### src/rtl/seq_multiplier8.sv
// Sequential 8x8 unsigned shift-and-add multiplier driving one Adder8 per iteration.
// Optional feature: define MULT_ZERO_SKIP_EN to finish at once with P=0 when an operand is zero.

module Adder8 (
    input  logic [7:0] i_A,
    input  logic [7:0] i_B,
    input  logic       i_Cin,
    output logic [7:0] o_Sum,
    output logic       o_Cout
);
    logic [8:0] w_carry;

    assign w_carry[0] = i_Cin;

    for (genvar i = 0; i < 8; i++) begin : g_bit
        assign o_Sum[i]       = i_A[i] ^ i_B[i] ^ w_carry[i];
        assign w_carry[i + 1] = (i_A[i] & i_B[i]) | (w_carry[i] & (i_A[i] ^ i_B[i]));
    end

    assign o_Cout = w_carry[8];
endmodule

module seq_multiplier8 (
    input  logic        i_clk,
    input  logic        i_rst,
    input  logic        i_start,
    input  logic [7:0]  i_A,
    input  logic [7:0]  i_B,
    output logic        o_busy,
    output logic        o_done,
    output logic [15:0] o_P
);
    typedef enum logic [1:0] {
        S_IDLE = 2'd0,
        S_CALC = 2'd1,
        S_DONE = 2'd2
    } state_t;

    state_t      r_state;
    state_t      w_nextState;
    logic [7:0]  r_m;
    logic [7:0]  r_acc;
    logic [7:0]  r_q;
    logic [3:0]  r_cnt;
    logic [15:0] r_p;
    logic [7:0]  w_sum;
    logic        w_cout;
    logic [8:0]  w_cs;
    logic [7:0]  w_accNext;
    logic [7:0]  w_qNext;
    logic        w_accept;
    logic        w_lastIter;
`ifdef MULT_ZERO_SKIP_EN
    logic        w_zeroOp;
    assign w_zeroOp = (i_A == 8'd0) || (i_B == 8'd0);
`endif

    Adder8 u_adder (
        .i_A    (r_acc),
        .i_B    (r_m),
        .i_Cin  (1'b0),
        .o_Sum  (w_sum),
        .o_Cout (w_cout)
    );

    // The full 9-bit add result is shifted right one place into ACC:Q, so no carry is lost.
    assign w_cs       = r_q[0] ? {w_cout, w_sum} : {1'b0, r_acc};
    assign w_accNext  = w_cs[8:1];
    assign w_qNext    = {w_cs[0], r_q[7:1]};
    assign w_accept   = (r_state == S_IDLE) && i_start;
    assign w_lastIter = (r_state == S_CALC) && (r_cnt == 4'd7);

    always_ff @(posedge i_clk or posedge i_rst) begin
        if (i_rst) begin
            r_state <= S_IDLE;
        end else begin
            r_state <= w_nextState;
        end
    end

    always_comb begin
        w_nextState = r_state;
        case (r_state)
            S_IDLE: begin
                if (i_start) begin
`ifdef MULT_ZERO_SKIP_EN
                    w_nextState = w_zeroOp ? S_DONE : S_CALC;
`else
                    w_nextState = S_CALC;
`endif
                end
            end
            S_CALC: begin
                if (r_cnt == 4'd7) begin
                    w_nextState = S_DONE;
                end
            end
            S_DONE:  w_nextState = S_IDLE;
            default: w_nextState = S_IDLE;
        endcase
    end

    always_comb begin
        o_busy = (r_state == S_CALC);
        o_done = (r_state == S_DONE);
    end

    always_ff @(posedge i_clk or posedge i_rst) begin
        if (i_rst) begin
            r_m   <= 8'd0;
            r_acc <= 8'd0;
            r_q   <= 8'd0;
            r_cnt <= 4'd0;
        end else if (w_accept) begin
            r_m   <= i_A;
            r_acc <= 8'd0;
            r_q   <= i_B;
            r_cnt <= 4'd0;
        end else if (r_state == S_CALC) begin
            r_acc <= w_accNext;
            r_q   <= w_qNext;
            r_cnt <= r_cnt + 4'd1;
        end
    end

    // P only moves on DONE entry, so it keeps the previous product during a new operation.
    always_ff @(posedge i_clk or posedge i_rst) begin
        if (i_rst) begin
            r_p <= 16'h0000;
        end else if (w_lastIter) begin
            r_p <= {w_accNext, w_qNext};
`ifdef MULT_ZERO_SKIP_EN
        end else if (w_accept && w_zeroOp) begin
            r_p <= 16'h0000;
`endif
        end
    end

    assign o_P = r_p;
endmodule
### config.mk
export PLATFORM = asap7
export DESIGN_NAME = seq_multiplier8
export DESIGN_NICKNAME = d
export VERILOG_FILES = /design/src/rtl/seq_multiplier8.sv
export SDC_FILE = /design/constraint.sdc
export NUM_CORES = 1
export LEC_CHECK = 0
export BUFFER_PORTS_ARGS = -buffer_cell BUFx2_ASAP7_75t_R
export CORE_UTILIZATION = 45
export CORNER = BC
export DETAILED_ROUTE_END_ITERATION = 6
export GPL_TIMING_DRIVEN = 1
export PLACE_DENSITY_LB_ADDON = 0.08
export SYNTH_ARGS = -nofsm -noshare
export SYNTH_HDL_FRONTEND = slang
export SYNTH_SLANG_ARGS = --single-unit
### constraint.sdc
# times in ps, capacitances in fF
create_clock -name i_clk -period 380 [get_ports i_clk]
set_input_delay 76 -clock i_clk [delete_from_list [all_inputs] [get_ports i_clk]]
set_output_delay 76 -clock i_clk [all_outputs]
set_load 5 [all_outputs]
### Word level (Yosys, flattened, before mapping)

Cells that the tools add are included.

| cells by class | value |
|---|---|
| add/subtract/negate cells | 1 |
| multipliers | 0 |
| div/mod/pow operators | 0 |
| magnitude comparators | 0 |
| eq/ne operators | 5 |
| shifts and indexed selects | 0 |
| mux-type cells | 10 |
| bitwise gates (word level) | 37 |
| reductions and logical operators | 5 |

Operators with widths:

| kind | count |
|---|---|
| 8-bit 2-to-1 mux | 4 |
| 1-bit bitwise AND | 15 |
| 1-bit XOR | 15 |
| 9-bit 2-to-1 mux | 1 |
| 4-bit 2-to-1 mux | 2 |
| 1-bit OR | 7 |
| 4-bit by 1-bit adder with 4-bit output (second input constant) | 1 |
| 4-bit by 3-bit equality test with 1-bit output (second input constant) | 1 |
| 2-bit 2-to-1 mux | 2 |
| 2-bit case mux with 2 select lines | 1 |
| 2-bit by 1-bit equality test with 1-bit output (second input constant) | 1 |
| 2-bit equality test (second input constant) | 1 |
| 1-bit logical AND | 2 |
| 2-bit logical NOT | 1 |
| 2-bit by 1-bit != test with 1-bit output (second input constant) | 1 |
| 2-bit != test (second input constant) | 1 |
| 2-bit AND reduction | 1 |
| 2-bit nonzero test | 1 |

| word-level totals | value |
|---|---|
| bits in registers | 46 |
| latch bits | 0 |
| bits in writable memories | 0 |
| memory bits (read-only) | 0 |
| bits of input ports | 19 |
| memories | 0 |

### Logic depth before layout (Yosys ltp)

Gate-level depths: netlist of run 1.

| depth | value |
|---|---|
| depth in word-level cells | 18 |
| depth in mapped cells | 17 |
| gate-level depth less buffers | 17 |

### Cells and area by module

From an unflattened synthesis of run 1, not the netlist that was laid out.

| unflattened totals | value |
|---|---|
| cell total of the unflattened synthesis | 239 |
| area total of the unflattened synthesis | 34.117 um2 |

Modules (own cells, without submodules):

| module | times used | cells each | area an instance (um2) |
|---|---|---|---|
| seq_multiplier8 | 1 | 215 | 31.318 |
| Adder8 | 1 | 24 | 2.799 |

### Worst setup path after synthesis of run 1

OpenSTA, ideal clock, no wires.

| timing path | value |
|---|---|
| path type | register to register |
| start point | reg r_m[0] |
| end point | reg r_p[14] (netlist: o_P[14]) |
| setup time | 14.8 ps |
| data arrival time | 301.4 ps |
| data required time | 365.2 ps |
| slack | 63.9 ps |
| stages on the path, launching flop included | 18 |
| buffers on the path | 0 |
| period minus slack after synthesis | 316.1 ps |
| cells stage by stage | DFFASRHQNx1 > NOR2x1 > FAx1 > INVx1 > FAx1 > INVx1 > FAx1 > INVx1 > FAx1 > INVx1 > FAx1 > INVx1 > FAx1 > INVx1 > FAx1 > AO21x1 > NOR2x1 > AO21x1 |

| between the ends | value |
|---|---|
| longest elaborated chain between the ends | 15 |

Ends and longest elaborated chain:

| what | RTL line | text |
|---|---|---|
| start, declared | 41 | `logic [7:0] r_m;` |
| start signal, assigned | 115 | `r_m <= i_A;` |
| 1-bit bitwise AND (2 in a row) | 17 | `assign w_carry[i + 1] = (i_A[i] & i_B[i]) \| (w_carry[i] & (i_A[i] ^ i_B[i]));` |
| 1-bit OR | 17 |  |
| 1-bit bitwise AND | 17 |  |
| 1-bit OR | 17 |  |
| 1-bit bitwise AND | 17 |  |
| 1-bit OR | 17 |  |
| 1-bit bitwise AND | 17 |  |
| 1-bit OR | 17 |  |
| 1-bit bitwise AND | 17 |  |
| 1-bit OR | 17 |  |
| 1-bit bitwise AND | 17 |  |
| 1-bit OR | 17 |  |
| 1-bit XOR | 16 | `assign o_Sum[i] = i_A[i] ^ i_B[i] ^ w_carry[i];` |
| 9-bit 2-to-1 mux | 67 | `assign w_cs = r_q[0] ? {w_cout, w_sum} : {1'b0, r_acc};` |
| end signal, assigned | 131 | `r_p <= {w_accNext, w_qNext};` |
| end, declared | 45 | `logic [15:0] r_p;` |

Every way passes these cells.
A chain may end at the register's enable or synchronous reset.

### Worst setup path in the final report of run 1

Ends and elaborated chain as after synthesis.

==> flow_results.xml, run 1 <==
<?xml version="1.0" encoding="UTF-8"?>
<metrics>
  <group name="critical_path">
    <metric name="setup_slack_on_the_worst_flop_to_flop_path" unit="ps">45</metric>
    <metric name="list_of_cells_traversed_by_the_critical_path" unit="">NOR2x1, FAx1, INVx1, FAx1, INVx1, FAx1, INVx1, FAx1, INVx1, FAx1, INVx1, FAx1, INVx1, FAx1, AO21x1, NOR2x1, AO21x1</metric>
    <metric name="critical_path_arrival" unit="ps">363</metric>
    <metric name="reg2regPathDepth" unit="">17</metric>
    <metric name="path_common_cell" unit="">FAx1_ASAP7_75t_R</metric>
    <metric name="cp.depth" unit="">17</metric>
    <metric name="cp-end-kind" unit="">flop</metric>
    <metric name="setup.worst_path.class" unit="">reg2reg</metric>
    <metric name="critical_path.top_delay_family" unit="">adder cells</metric>
    <metric name="crit_path_max_incr_delay" unit="ps">54</metric>
    <metric name="timing.critical_path.from" unit="">r_m[0]$_DFFE_PP0P_</metric>
    <metric name="crit-reg2reg-launch" unit="">r_m[0]$_DFFE_PP0P_</metric>
    <metric name="slowest_stage" unit="">DFFASRHQNx1_ASAP7_75t_R</metric>
    <metric name="endpoint" unit="">o_P[14]$_DFFE_PP0P_</metric>
    <metric name="path_max_fanout" unit="">3</metric>
    <metric name="critPathBufInv" unit="">6</metric>
    <metric name="worst-endpoint-required" unit="ps">407</metric>
    <metric name="critical_path.reg2reg.endpoint" unit="">o_P[14]$_DFFE_PP0P_</metric>
    <metric name="worstSetupStartpointType" unit="">flop</metric>
  </group>
  <group name="synthesis">
    <metric name="main_combinational_cell_family_by_area_after_synthesis" unit="">compound AO/OA/AOI/OAI gates</metric>
    <metric name="synth_cell_type_count" unit="">30</metric>
    <metric name="synth_cells" unit="">230</metric>
    <metric name="synth.top_cells.by_area" unit="">DFFASRHQNx1_ASAP7_75t_R, INVx1_ASAP7_75t_R, OA21x2_ASAP7_75t_R</metric>
    <metric name="synthesis.yosys.warnings" unit="">1</metric>
    <metric name="syn-mean-instance-area" unit="sq um">0.148</metric>
    <metric name="dominant_register_cell_in_the_synthesized_netlist" unit="">DFFASRHQNx1_ASAP7_75t_R</metric>
    <metric name="seq_total_area_yosys" unit="">0.514</metric>
    <metric name="synth.top_cell.area_share" unit="">0.514</metric>
    <metric name="compound_cell_area_share_of_the_yosys_netlist" unit="">0.213</metric>
    <metric name="asyncSetResetFlopFracSynth" unit="">1.00</metric>
    <metric name="post_synth_instance_area" unit="sq um">34.0</metric>
    <metric name="synthAdderAreaFrac" unit="">0.0421</metric>
    <metric name="synthTopCellsByCount" unit="">INVx1_ASAP7_75t_R, DFFASRHQNx1_ASAP7_75t_R, OA21x2_ASAP7_75t_R</metric>
    <metric name="top_count_cell_post_synth" unit="">INVx1_ASAP7_75t_R</metric>
    <metric name="yosys.area_share.xor_xnor" unit="">0.00472</metric>
    <metric name="synth-simple-area-share" unit="">0.118</metric>
    <metric name="ys_seq_elements" unit="">46</metric>
    <metric name="synthDominantAreaCellType" unit="">DFFASRHQNx1_ASAP7_75t_R</metric>
  </group>
  <group name="sta">
    <metric name="tightestPinTransition" unit="ps">121</metric>
    <metric name="clock-skew-final" unit="ps">4.13</metric>
    <metric name="report.final.setup_viol" unit="">0</metric>
    <metric name="final-hold-violation-count" unit="">0</metric>
    <metric name="maxSlewHeadroom" unit="">0.620</metric>
    <metric name="post_route_fraction_of_the_period_consumed_by_the_critical_path" unit="">0.882</metric>
    <metric name="max_freq" unit="GHz">2.98</metric>
    <metric name="setup_slack" unit="ps">44.7</metric>
    <metric name="final_period_minus_worst_setup_slack" unit="ps">335</metric>
    <metric name="grt_setup_unrepaired" unit="">no</metric>
    <metric name="sum_of_negative_setup_slack" unit="ps">0</metric>
    <metric name="slew_viol_final" unit="">0</metric>
  </group>
  <group name="grt">
    <metric name="globalRouteOverflowTotal" unit="">0</metric>
    <metric name="first_pass_grt_wire_length" unit="microns">968</metric>
    <metric name="grtUsageTotal" unit="">0.0664</metric>
    <metric name="maximum_number_of_pins_on_one_net_before_global_route_repair" unit="">47</metric>
    <metric name="grt_pass1_vias" unit="">2114</metric>
  </group>
  <group name="clock_network">
    <metric name="cts_tree" unit="">built</metric>
    <metric name="clkLatencyLatePin" unit="ps">41</metric>
    <metric name="cts_buffers" unit="">5</metric>
    <metric name="post-cts-setup-buffer-count" unit="">0</metric>
    <metric name="cts_root_buf" unit="">BUFx2_ASAP7_75t_R</metric>
    <metric name="post_cts_resize_count" unit="">0</metric>
    <metric name="post_cts_hold_buffer_count" unit="">0</metric>
    <metric name="clock_sink_count" unit="">46</metric>
    <metric name="max-clock-path-buffers" unit="">2</metric>
    <metric name="cts.reportedPaths.clkPinSlew" unit="ps">29</metric>
    <metric name="clock_tree.htree_level_count" unit="">2</metric>
  </group>
  <group name="floorplan">
    <metric name="die_width" unit="microns">10.7</metric>
    <metric name="die_area" unit="sq um">114</metric>
    <metric name="row_count" unit="">31</metric>
    <metric name="boundaryPins" unit="">37</metric>
    <metric name="die_height" unit="microns">10.7</metric>
    <metric name="effective_utilization_at_floorplan" unit="">0.470</metric>
    <metric name="coreArea" unit="sq um">72.3</metric>
  </group>
  <group name="routing">
    <metric name="detailroute.via_count" unit="">2167</metric>
    <metric name="wl_per_cell" unit="microns">1.54</metric>
    <metric name="drt-total-wl" unit="microns">571</metric>
    <metric name="initialDrtViolationCount" unit="">75</metric>
    <metric name="wl_m4" unit="microns">51</metric>
    <metric name="drtAntennaViolNets" unit="">0</metric>
    <metric name="m3WireLength" unit="microns">261</metric>
    <metric name="drt-vias-per-instance" unit="">5.84</metric>
    <metric name="wl_m2" unit="microns">237</metric>
    <metric name="drc" unit="">0</metric>
    <metric name="first_pass_iters" unit="">3</metric>
  </group>
  <group name="finish">
    <metric name="layout-drive-gt1-share" unit="">0.265</metric>
    <metric name="n_antenna_cell" unit="">0</metric>
    <metric name="nets" unit="">335</metric>
    <metric name="layout_overhead_on_the_synthesized_area" unit="%">17.4</metric>
  </group>
  <group name="power_and_ir_drop">
    <metric name="powerDensity" unit="nW/um^2">26900</metric>
    <metric name="finalPower" unit="W">0.00107</metric>
    <metric name="vdd.ir_drop.worst" unit="V">0.00514</metric>
    <metric name="leakage" unit="nW">17.1</metric>
  </group>
  <group name="hold_path">
    <metric name="hold-path-cell-count" unit="">1</metric>
    <metric name="hold_path_class" unit="">reg2reg</metric>
  </group>
  <group name="placement">
    <metric name="port-buffer-count" unit="">36</metric>
    <metric name="place_ws" unit="ps">49.4</metric>
    <metric name="detailedPlacementHpwl" unit="microns">406</metric>
    <metric name="routabilityCongestion" unit="">0.519</metric>
  </group>
  <group name="job">
    <metric name="cap_violations" unit="">0</metric>
  </group>
  <group name="run_status">
    <metric name="outcome" unit="">complete, no violations</metric>
  </group>
</metrics>
[worst reg2reg max path, stage delays in order (launching register included)]
cell	delay (ps)
DFFASRHQNx1_ASAP7_75t_R	54
NOR2x1_ASAP7_75t_R	17
FAx1_ASAP7_75t_R	19
INVx1_ASAP7_75t_R	12
FAx1_ASAP7_75t_R	17
INVx1_ASAP7_75t_R	12
FAx1_ASAP7_75t_R	16
INVx1_ASAP7_75t_R	12
FAx1_ASAP7_75t_R	17
INVx1_ASAP7_75t_R	12
FAx1_ASAP7_75t_R	17
INVx1_ASAP7_75t_R	12
FAx1_ASAP7_75t_R	17
INVx1_ASAP7_75t_R	12
FAx1_ASAP7_75t_R	33
AO21x1_ASAP7_75t_R	22
NOR2x1_ASAP7_75t_R	9
AO21x1_ASAP7_75t_R	13
[area by class of cell]
class / count / area [sq um]
tap: 62 / 1.81
fill: 438 / 32.4
timing repair buffer: 38 / 2.80
sequential: 46 / 17.4
tie: 46 / 2.01
inverter: 56 / 2.51
clock buffer: 7 / 0.510
multi-input combinational: 116 / 12.8
[cell families (layout without fill, tap and decap cells)]
group           Yosys count  in the layout
buf+inv                  67            101
flops                    46             46
compound gates           64             64
fa+ha+maj                 7              7
simple gates             44             44
other cells               1             46
xor+xnor                  1              1
[cell usage in the layout, fill, tap and decap left out]
cell	instances
AO22x1_ASAP7_75t_R	1
DFFASRHQNx1_ASAP7_75t_R	46
BUFx3_ASAP7_75t_R	2
NAND2x2_ASAP7_75t_R	2
AO32x1_ASAP7_75t_R	4
AND3x1_ASAP7_75t_R	2
OR4x1_ASAP7_75t_R	1
FAx1_ASAP7_75t_R	7
OR3x1_ASAP7_75t_R	3
NAND2x1_ASAP7_75t_R	16
INVx3_ASAP7_75t_R	1
BUFx2_ASAP7_75t_R	43
INVx2_ASAP7_75t_R	2
AND2x2_ASAP7_75t_R	10
TIEHIx1_ASAP7_75t_R	46
XNOR2x2_ASAP7_75t_R	1
AO21x2_ASAP7_75t_R	1
OAI22x1_ASAP7_75t_R	11
NOR2x1_ASAP7_75t_R	8
AOI22x1_ASAP7_75t_R	6
OA21x2_ASAP7_75t_R	19
OAI21x1_ASAP7_75t_R	3
AND4x1_ASAP7_75t_R	1
AO21x1_ASAP7_75t_R	17
AOI21x1_ASAP7_75t_R	1
INVx1_ASAP7_75t_R	53
OR2x2_ASAP7_75t_R	1
AO221x1_ASAP7_75t_R	1
[power breakdown]
group,internal [W],switching [W]
Combinational,0.000277,0.000323
Clock,0.0000246,0.0000553
Sequential,0.000317,0.0000756
Total,0.000618,0.000453
[through the flow]
step | util | area, sq um | hold slack, ps | cells
2_1_floorplan | - | 35.9 | 36.9 | 275
3_3_place_gp | 0.544 | 39.4 | 38.1 | 364
3_5_place_dp | 0.544 | 39.4 | 38.4 | 364
4_1_cts | 0.551 | 39.9 | 38.3 | 371
5_1_grt | 0.551 | 39.9 | 39.5 | 371
6_report | 0.551 | 39.9 | 38.3 | 371
[worst min-delay path by stage]
stage / start / endpoint
after floorplan: o_P[15]$_DFFE_PP0P_ / o_P[15]$_DFFE_PP0P_
final: r_q[5]$_DFFE_PP0P_ / r_q[5]$_DFFE_PP0P_
after global routing: r_q[4]$_DFFE_PP0P_ / r_q[4]$_DFFE_PP0P_
after CTS: r_q[5]$_DFFE_PP0P_ / r_q[5]$_DFFE_PP0P_
after detailed placement: o_P[15]$_DFFE_PP0P_ / o_P[15]$_DFFE_PP0P_
after global placement: o_P[15]$_DFFE_PP0P_ / o_P[15]$_DFFE_PP0P_
[per-layer routing]
metal,part of all wire,global-route usage
M7,0,0
M6,0,0
M5,0.035,0.0214
M4,0.089,0.0274
M3,0.46,0.126
M2,0.42,0.153
[sequential cells by signal, summed over array words and instances, names as in the netlist]
name / count
o_P: 16
r_acc: 8
r_cnt: 4
r_m: 8
r_q: 8
r_state: 2
Power figures use the tool's default switching activity.
==> inputs of run 2 (changes only) <==
--- a/config.mk
+++ b/config.mk
@@ -13,4 +13,6 @@
 export PLACE_DENSITY_LB_ADDON = 0.08
 export SYNTH_ARGS = -nofsm -noshare
 export SYNTH_HDL_FRONTEND = slang
+export SYNTH_HIERARCHICAL = 1
+export SYNTH_MINIMUM_KEEP_SIZE = 0
 export SYNTH_SLANG_ARGS = --single-unit
==> flow_results.xml, run 2 <==
<?xml version="1.0" encoding="UTF-8"?>
<metrics>
  <group name="synthesis">
    <metric name="synth_cell_type_count" unit="">26</metric>
    <metric name="syn-mean-instance-area" unit="sq um">0.143</metric>
    <metric name="synthAdderAreaFrac" unit="">0.0479</metric>
    <metric name="synthDominantAreaCellType" unit="">DFFASRHQNx1_ASAP7_75t_R</metric>
    <metric name="compound_cell_area_share_of_the_yosys_netlist" unit="">0.180</metric>
    <metric name="seq_total_area_yosys" unit="">0.511</metric>
    <metric name="top_count_cell_post_synth" unit="">INVx1_ASAP7_75t_R</metric>
    <metric name="yosys.area_share.xor_xnor" unit="">0</metric>
    <metric name="main_combinational_cell_family_by_area_after_synthesis" unit="">compound AO/OA/AOI/OAI gates</metric>
    <metric name="dominant_register_cell_in_the_synthesized_netlist" unit="">DFFASRHQNx1_ASAP7_75t_R</metric>
    <metric name="asyncSetResetFlopFracSynth" unit="">1.00</metric>
    <metric name="post_synth_instance_area" unit="sq um">34.1</metric>
    <metric name="synth.top_cell.area_share" unit="">0.511</metric>
    <metric name="synthesis.yosys.warnings" unit="">33</metric>
    <metric name="synth-simple-area-share" unit="">0.137</metric>
    <metric name="ys_seq_elements" unit="">46</metric>
    <metric name="synthTopCellsByCount" unit="">INVx1_ASAP7_75t_R, DFFASRHQNx1_ASAP7_75t_R, OA21x2_ASAP7_75t_R</metric>
    <metric name="synth.top_cells.by_area" unit="">DFFASRHQNx1_ASAP7_75t_R, OA21x2_ASAP7_75t_R, INVx1_ASAP7_75t_R</metric>
    <metric name="synth_cells" unit="">239</metric>
  </group>
  <group name="finish">
    <metric name="nets" unit="">347</metric>
    <metric name="post-route-cell-area" unit="sq um">40.6</metric>
    <metric name="layout.cells.most_common" unit="">INVx1_ASAP7_75t_R</metric>
    <metric name="largest_reg_flops" unit="">16</metric>
    <metric name="fin_util" unit="">0.561</metric>
    <metric name="fillers" unit="">416</metric>
    <metric name="layout_overhead_on_the_synthesized_area" unit="%">19.0</metric>
    <metric name="layout.cells.most_common_list" unit="">INVx1_ASAP7_75t_R, DFFASRHQNx1_ASAP7_75t_R, TIEHIx1_ASAP7_75t_R</metric>
    <metric name="layout-drive-gt1-share" unit="">0.380</metric>
    <metric name="n_antenna_cell" unit="">0</metric>
  </group>
  <group name="critical_path">
    <metric name="cp-end-kind" unit="">flop</metric>
    <metric name="reg2regPathDepth" unit="">19</metric>
    <metric name="crit_path_max_incr_delay" unit="ps">46</metric>
    <metric name="list_of_cells_traversed_by_the_critical_path" unit="">INVx2, FAx1, INVx3, FAx1, INVx3, FAx1, INVx3, FAx1, INVx3, FAx1, INVx3, FAx1, INVx3, FAx1, INVx3, FAx1, INVx3, AO21x1, OA21x2</metric>
    <metric name="worst-endpoint-required" unit="ps">408</metric>
    <metric name="slowest_stage" unit="">DFFASRHQNx1_ASAP7_75t_R</metric>
    <metric name="setup.worst_path.class" unit="">reg2reg</metric>
    <metric name="worstSetupStartpointType" unit="">flop</metric>
    <metric name="setup_slack_on_the_worst_flop_to_flop_path" unit="ps">13</metric>
    <metric name="path_max_fanout" unit="">3</metric>
    <metric name="crit-reg2reg-launch" unit="">r_acc[0]$_DFFE_PP0P_</metric>
    <metric name="critical_path.reg2reg.endpoint" unit="">o_P[14]$_DFFE_PP0P_</metric>
    <metric name="critical_path_arrival" unit="ps">395</metric>
  </group>
  <group name="power_and_ir_drop">
    <metric name="power_switching" unit="W">0.000468</metric>
    <metric name="sequential_power_share" unit="">0.326</metric>
    <metric name="switching_share" unit="">0.423</metric>
    <metric name="pwr-share-comb" unit="">0.590</metric>
    <metric name="leakage" unit="nW">18.4</metric>
    <metric name="powerDensity" unit="nW/um^2">27300</metric>
    <metric name="p_int" unit="W">0.000640</metric>
    <metric name="share_clk_of_total_power" unit="">0.084</metric>
    <metric name="vdd.ir_drop.worst" unit="V">0.00481</metric>
  </group>
  <group name="grt">
    <metric name="grt_pass1_vias" unit="">2076</metric>
    <metric name="maximum_number_of_pins_on_one_net_before_global_route_repair" unit="">47</metric>
    <metric name="first_pass_grt_wire_length" unit="microns">957</metric>
    <metric name="grtUsageTotal" unit="">0.0665</metric>
    <metric name="globalRouteOverflowTotal" unit="">0</metric>
  </group>
  <group name="floorplan">
    <metric name="coreArea" unit="sq um">72.3</metric>
    <metric name="effective_utilization_at_floorplan" unit="">0.472</metric>
    <metric name="die_width" unit="microns">10.7</metric>
    <metric name="row_count" unit="">31</metric>
    <metric name="die_height" unit="microns">10.7</metric>
    <metric name="boundaryPins" unit="">37</metric>
    <metric name="die_area" unit="sq um">115</metric>
  </group>
  <group name="routing">
    <metric name="detailroute.via_count" unit="">2186</metric>
    <metric name="initialDrtViolationCount" unit="">74</metric>
    <metric name="wl_m2" unit="microns">232</metric>
    <metric name="first_pass_iters" unit="">2</metric>
    <metric name="drt-total-wl" unit="microns">574</metric>
    <metric name="topRoutingLayerUsed" unit="">M5</metric>
    <metric name="wl_per_cell" unit="microns">1.50</metric>
    <metric name="drt-vias-per-instance" unit="">5.71</metric>
    <metric name="drc" unit="">0</metric>
    <metric name="drtAntennaViolNets" unit="">0</metric>
    <metric name="m3WireLength" unit="microns">260</metric>
    <metric name="wl_m4" unit="microns">54</metric>
  </group>
  <group name="clock_network">
    <metric name="clkLatencyLatePin" unit="ps">41</metric>
    <metric name="cts_buffers" unit="">5</metric>
    <metric name="cts_root_buf" unit="">BUFx2_ASAP7_75t_R</metric>
    <metric name="post_cts_hold_buffer_count" unit="">0</metric>
    <metric name="post-cts-setup-buffer-count" unit="">0</metric>
    <metric name="clock_tree.htree_level_count" unit="">2</metric>
    <metric name="cts_tree" unit="">built</metric>
    <metric name="max-clock-path-buffers" unit="">2</metric>
    <metric name="cts.reportedPaths.clkPinSlew" unit="ps">31</metric>
    <metric name="post_cts_resize_count" unit="">0</metric>
    <metric name="clock_sink_count" unit="">46</metric>
  </group>
  <group name="sta">
    <metric name="slew_viol_final" unit="">0</metric>
    <metric name="tightestPinTransition" unit="ps">135</metric>
    <metric name="maxSlewHeadroom" unit="">0.577</metric>
    <metric name="post_route_fraction_of_the_period_consumed_by_the_critical_path" unit="">0.966</metric>
    <metric name="final-hold-violation-count" unit="">0</metric>
    <metric name="grt_setup_unrepaired" unit="">yes</metric>
    <metric name="final_period_minus_worst_setup_slack" unit="ps">367</metric>
    <metric name="max_freq" unit="GHz">2.73</metric>
    <metric name="report.final.setup_viol" unit="">0</metric>
    <metric name="clock-skew-final" unit="ps">4.72</metric>
  </group>
  <group name="hold_path">
    <metric name="min_to" unit="">r_q[7]$_DFFE_PP0P_</metric>
    <metric name="hold_path_class" unit="">in2reg</metric>
    <metric name="worst_hold_startpoint" unit="">i_B[7]</metric>
    <metric name="hold-path-cell-count" unit="">2</metric>
  </group>
  <group name="placement">
    <metric name="routabilityCongestion" unit="">0.516</metric>
    <metric name="detailedPlacementHpwl" unit="microns">402</metric>
    <metric name="placed_cell_area" unit="sq um">39.9</metric>
    <metric name="port-buffer-count" unit="">36</metric>
  </group>
  <group name="run_status">
    <metric name="outcome" unit="">complete, no violations</metric>
  </group>
  <group name="job">
    <metric name="cap_violations" unit="">0</metric>
  </group>
</metrics>
run 2: cell types whose count changed after synthesis, moves of 3 or more:
cell                 delta
OAI22x1_ASAP7_75t_R    -11
AO21x1_ASAP7_75t_R      +4
AO222x2_ASAP7_75t_R     +7
AOI22x1_ASAP7_75t_R     -6
BUFx3_ASAP7_75t_R       -6
AND3x1_ASAP7_75t_R      +8
OR2x2_ASAP7_75t_R       +9
INVx1_ASAP7_75t_R       -4
OA21x2_ASAP7_75t_R      +6
NOR2x1_ASAP7_75t_R      -7
AO32x1_ASAP7_75t_R      -3
BUFx2_ASAP7_75t_R       +4
INVx3_ASAP7_75t_R      +15
run 2: layer usage:
metal,global-route usage,up-vias
M1,-,837
M7,0,-
M5,0.0251,0
M2,0.156,1212
M4,0.0220,26
M3,0.125,111
M6,0,0
run 2: worst max-delay path by stage:
stage	from	to	slack, ps	depth (start not counted)
2_1_floorplan	r_acc[0]$_DFFE_PP0P_	o_P[14]$_DFFE_PP0P_	27	19
3_3_place_gp	r_acc[0]$_DFFE_PP0P_	o_P[14]$_DFFE_PP0P_	19	19
3_5_place_dp	r_m[0]$_DFFE_PP0P_	o_P[14]$_DFFE_PP0P_	14	19
4_1_cts	r_m[0]$_DFFE_PP0P_	o_P[14]$_DFFE_PP0P_	8	19
5_1_grt	r_acc[0]$_DFFE_PP0P_	o_P[14]$_DFFE_PP0P_	-4	19
6_report	r_acc[0]$_DFFE_PP0P_	o_P[14]$_DFFE_PP0P_	13	19
run 2: kinds of logic (layout without fill, tap and decap cells):
family | count (synthesis) | after routing
buffers and inverters | 74 | 111
flip-flops | 46 | 46
adder cells (fa/ha/maj) | 8 | 8
other | 2 | 47
AO/OA/AOI/OAI | 57 | 57
AND/OR/NAND/NOR | 52 | 52
run 2: power groups by stage:
stage | clock network, W | registers (W) | logic [W]
CTS | 0.0000947 | 0.000361 | 0.000658
finish | 0.0000928 | 0.000362 | 0.000654
floorplan | 0 | 0.000362 | 0.000579
detailed placement | 0 | 0.000366 | 0.000657
global route | 0.0000998 | 0.000367 | 0.000688
global placement | 0 | 0.000365 | 0.000653
run 2: layout make-up:
| cell class | count | area, sq um | area share |
|---|---|---|---|
| clock inverter | 2 | 0.146 | 0.00359 |
| inverter | 65 | 3.34 | 0.0823 |
| timing repair buffer | 38 | 2.80 | 0.0690 |
| sequential | 46 | 17.4 | 0.430 |
| multi-input combinational | 117 | 12.5 | 0.307 |
| clock buffer | 6 | 0.539 | 0.0133 |
| tie | 47 | 2.06 | 0.0506 |
| tap | 62 | 1.81 | 0.0445 |
run 2: critical path: cells and delay by family (launching register included):
family | cells | cell delay [ps]
flops | 1 | 46
compound gates | 2 | 32
buf+inv | 9 | 74
fa+ha+maj | 8 | 201
run 2: through the flow:
stage | worst slack [ps] | setup TNS, ps | total power [W] | std cells | hold slack (ps)
3_3_place_gp | 19.1 | 0 | 0.00102 | 375 | 48.0
3_5_place_dp | 14.0 | 0 | 0.00102 | 375 | 48.1
5_1_grt | -4.07 | -5.75 | 0.00115 | 383 | 45.1
2_1_floorplan | 27.0 | 0 | 0.000941 | 284 | 46.7
6_report | 13.1 | 0 | 0.00111 | 383 | 48.3
4_1_cts | 7.51 | 0 | 0.00111 | 383 | 47.2
==> inputs of run 3 (changes only) <==
--- a/config.mk
+++ b/config.mk
@@ -10,7 +10,8 @@
 export CORNER = BC
 export DETAILED_ROUTE_END_ITERATION = 6
 export GPL_TIMING_DRIVEN = 1
-export PLACE_DENSITY_LB_ADDON = 0.08
+export PLACE_DENSITY = 0.75
+export RECOVER_POWER = 25
 export SYNTH_ARGS = -nofsm -noshare
 export SYNTH_HDL_FRONTEND = slang
 export SYNTH_HIERARCHICAL = 1
==> flow_results.xml, run 3 (synthesis gave the netlist of run 2 again) <==
<?xml version="1.0" encoding="UTF-8"?>
<metrics>
  <group name="clock_network">
    <metric name="post_cts_resize_count" unit="">0</metric>
    <metric name="post_cts_hold_buffer_count" unit="">0</metric>
    <metric name="post-cts-setup-buffer-count" unit="">0</metric>
    <metric name="clock_tree.htree_level_count" unit="">2</metric>
    <metric name="max-clock-path-buffers" unit="">2</metric>
    <metric name="cts.reportedPaths.clkPinSlew" unit="ps">33</metric>
    <metric name="clkLatencyLatePin" unit="ps">42</metric>
    <metric name="clock_sink_count" unit="">46</metric>
    <metric name="cts_root_buf" unit="">BUFx2_ASAP7_75t_R</metric>
    <metric name="cts_buffers" unit="">5</metric>
    <metric name="cts_tree" unit="">built</metric>
  </group>
  <group name="finish">
    <metric name="fin_util" unit="">0.561</metric>
    <metric name="layout.cells.most_common" unit="">INVx1_ASAP7_75t_R</metric>
    <metric name="largest_reg_flops" unit="">16</metric>
    <metric name="n_antenna_cell" unit="">0</metric>
    <metric name="layout.cells.most_common_list" unit="">INVx1_ASAP7_75t_R, DFFASRHQNx1_ASAP7_75t_R, TIEHIx1_ASAP7_75t_R</metric>
    <metric name="nets" unit="">346</metric>
    <metric name="layout_overhead_on_the_synthesized_area" unit="%">18.9</metric>
    <metric name="layout-drive-gt1-share" unit="">0.375</metric>
  </group>
  <group name="run_status">
    <metric name="outcome" unit="">complete, no violations</metric>
  </group>
  <group name="placement">
    <metric name="detailedPlacementHpwl" unit="microns">394</metric>
    <metric name="port-buffer-count" unit="">36</metric>
    <metric name="routabilityCongestion" unit="">0.514</metric>
  </group>
  <group name="critical_path">
    <metric name="worstSetupStartpointType" unit="">flop</metric>
    <metric name="setup.worst_path.class" unit="">reg2reg</metric>
    <metric name="worst-endpoint-required" unit="ps">410</metric>
    <metric name="critPathBufInv" unit="">9</metric>
    <metric name="crit_path_max_incr_delay" unit="ps">44</metric>
    <metric name="critical_path_arrival" unit="ps">395</metric>
    <metric name="slowest_stage" unit="">FAx1_ASAP7_75t_R</metric>
    <metric name="cp-end-kind" unit="">flop</metric>
    <metric name="path_max_fanout" unit="">2</metric>
    <metric name="list_of_cells_traversed_by_the_critical_path" unit="">INVx1, FAx1, INVx3, FAx1, INVx3, FAx1, INVx3, FAx1, INVx3, FAx1, INVx3, FAx1, INVx3, FAx1, INVx3, FAx1, INVx3, AO21x1, OA21x2</metric>
    <metric name="critical_path.top_delay_family" unit="">adder cells</metric>
  </group>
  <group name="grt">
    <metric name="global_route.usage.m2" unit="">0.137</metric>
    <metric name="grt.m3_usage" unit="">0.119</metric>
    <metric name="globalRouteOverflowTotal" unit="">0</metric>
    <metric name="grtUsageTotal" unit="">0.0617</metric>
    <metric name="grt_pass1_vias" unit="">2031</metric>
    <metric name="global_route.peak_usage_layer" unit="">M2</metric>
    <metric name="maximum_number_of_pins_on_one_net_before_global_route_repair" unit="">47</metric>
    <metric name="gr-usage-m4" unit="">0.0209</metric>
    <metric name="first_pass_grt_wire_length" unit="microns">905</metric>
  </group>
  <group name="routing">
    <metric name="drtAntennaViolNets" unit="">0</metric>
    <metric name="wl_m4" unit="microns">54</metric>
    <metric name="first_pass_iters" unit="">4</metric>
    <metric name="wl_per_cell" unit="microns">1.37</metric>
    <metric name="m3WireLength" unit="microns">239</metric>
    <metric name="drt-total-wl" unit="microns">523</metric>
    <metric name="initialDrtViolationCount" unit="">60</metric>
    <metric name="detailroute.via_count" unit="">2162</metric>
    <metric name="wl_m2" unit="microns">199</metric>
    <metric name="drc" unit="">0</metric>
    <metric name="drt-vias-per-instance" unit="">5.66</metric>
  </group>
  <group name="power_and_ir_drop">
    <metric name="powerDensity" unit="nW/um^2">27300</metric>
    <metric name="finalPower" unit="W">0.00111</metric>
    <metric name="leakage" unit="nW">18.4</metric>
    <metric name="vdd.ir_drop.worst" unit="V">0.00488</metric>
  </group>
  <group name="sta">
    <metric name="report.final.setup_viol" unit="">0</metric>
    <metric name="sum_of_negative_setup_slack" unit="ps">0</metric>
    <metric name="final_period_minus_worst_setup_slack" unit="ps">366</metric>
    <metric name="grt_setup_unrepaired" unit="">no</metric>
    <metric name="max_freq" unit="GHz">2.73</metric>
    <metric name="final-hold-violation-count" unit="">0</metric>
    <metric name="clock-skew-final" unit="ps">4.34</metric>
    <metric name="post_route_fraction_of_the_period_consumed_by_the_critical_path" unit="">0.963</metric>
    <metric name="maxSlewHeadroom" unit="">0.535</metric>
    <metric name="tightestPinTransition" unit="ps">149</metric>
    <metric name="slew_viol_final" unit="">0</metric>
  </group>
  <group name="floorplan">
    <metric name="die_height" unit="microns">10.7</metric>
    <metric name="die_area" unit="sq um">115</metric>
    <metric name="boundaryPins" unit="">37</metric>
    <metric name="die_width" unit="microns">10.7</metric>
    <metric name="effective_utilization_at_floorplan" unit="">0.472</metric>
    <metric name="row_count" unit="">31</metric>
    <metric name="coreArea" unit="sq um">72.3</metric>
  </group>
  <group name="job">
    <metric name="cap_violations" unit="">0</metric>
  </group>
  <group name="hold_path">
    <metric name="hold_path_class" unit="">in2reg</metric>
  </group>
</metrics>
## run 3: stage by stage
stage | hold slack, ps | worst slack (ps) | cells | cell area [sq um]
floorplan | 46.7 | 27.0 | 284 | 36.1
global placement | 48.2 | 21.5 | 374 | 39.8
detailed placement | 47.9 | 16.5 | 374 | 39.8
CTS | 46.6 | 11.6 | 382 | 40.6
global route | 44.2 | 0.169 | 382 | 40.6
finish | 47.0 | 14.1 | 382 | 40.6
## run 3: power by group
| part | internal [W] | total, W | leakage [nW] | switching, W |
|---|---|---|---|---|
| clock network | 0.0000401 | 0.000103 | 0.593 | 0.0000626 |
| logic | 0.000295 | 0.000645 | 12.5 | 0.000350 |
| registers | 0.000309 | 0.000361 | 5.33 | 0.0000520 |
| total | 0.000644 | 0.00111 | 18.4 | 0.000465 |
## run 3: worst paths after layout
path                                          from             endpoint  slack, ps  depth (start not counted)
worst min register to register  r_q[6]$_DFFE_PP0P_   o_P[5]$_DFFE_PP0P_         48                          2
worst max register to register  r_m[0]$_DFFE_PP0P_  o_P[14]$_DFFE_PP0P_         14                         19
worst max-delay path            r_m[0]$_DFFE_PP0P_  o_P[14]$_DFFE_PP0P_         14                         19
min in group asynchronous                    i_rst   o_P[2]$_DFFE_PP0P_         70                          3
max in group asynchronous                    i_rst   r_m[0]$_DFFE_PP0P_        272                          3
worst min-delay path                        i_B[7]   r_q[7]$_DFFE_PP0P_         47                          2
## run 3: layer usage
layer | up-vias | share of wire
M3 | 107 | 0.46
M2 | 1192 | 0.38
M5 | 0 | 0.059
M6 | 0 | 0
M7 | - | 0
M1 | 835 | -
M4 | 28 | 0.10
## run 3: worst reg2reg max path, delay by kind of cell, from the launching register on
kind | cells | stage delay, ps
flip-flops | 1 | 43
adder cells (fa/ha/maj) | 8 | 202
buffers and inverters | 9 | 77
AO/OA/AOI/OAI | 2 | 33
## run 3: area by class of cell
cell class                 count  area (sq um)
tap                           62          1.81
clock buffer                   6         0.598
timing repair buffer          37          2.70
sequential                    46          17.4
tie                           47          2.06
multi-input combinational    117          12.5
clock inverter                 2         0.190
inverter                      65          3.32
fill                         403          31.7
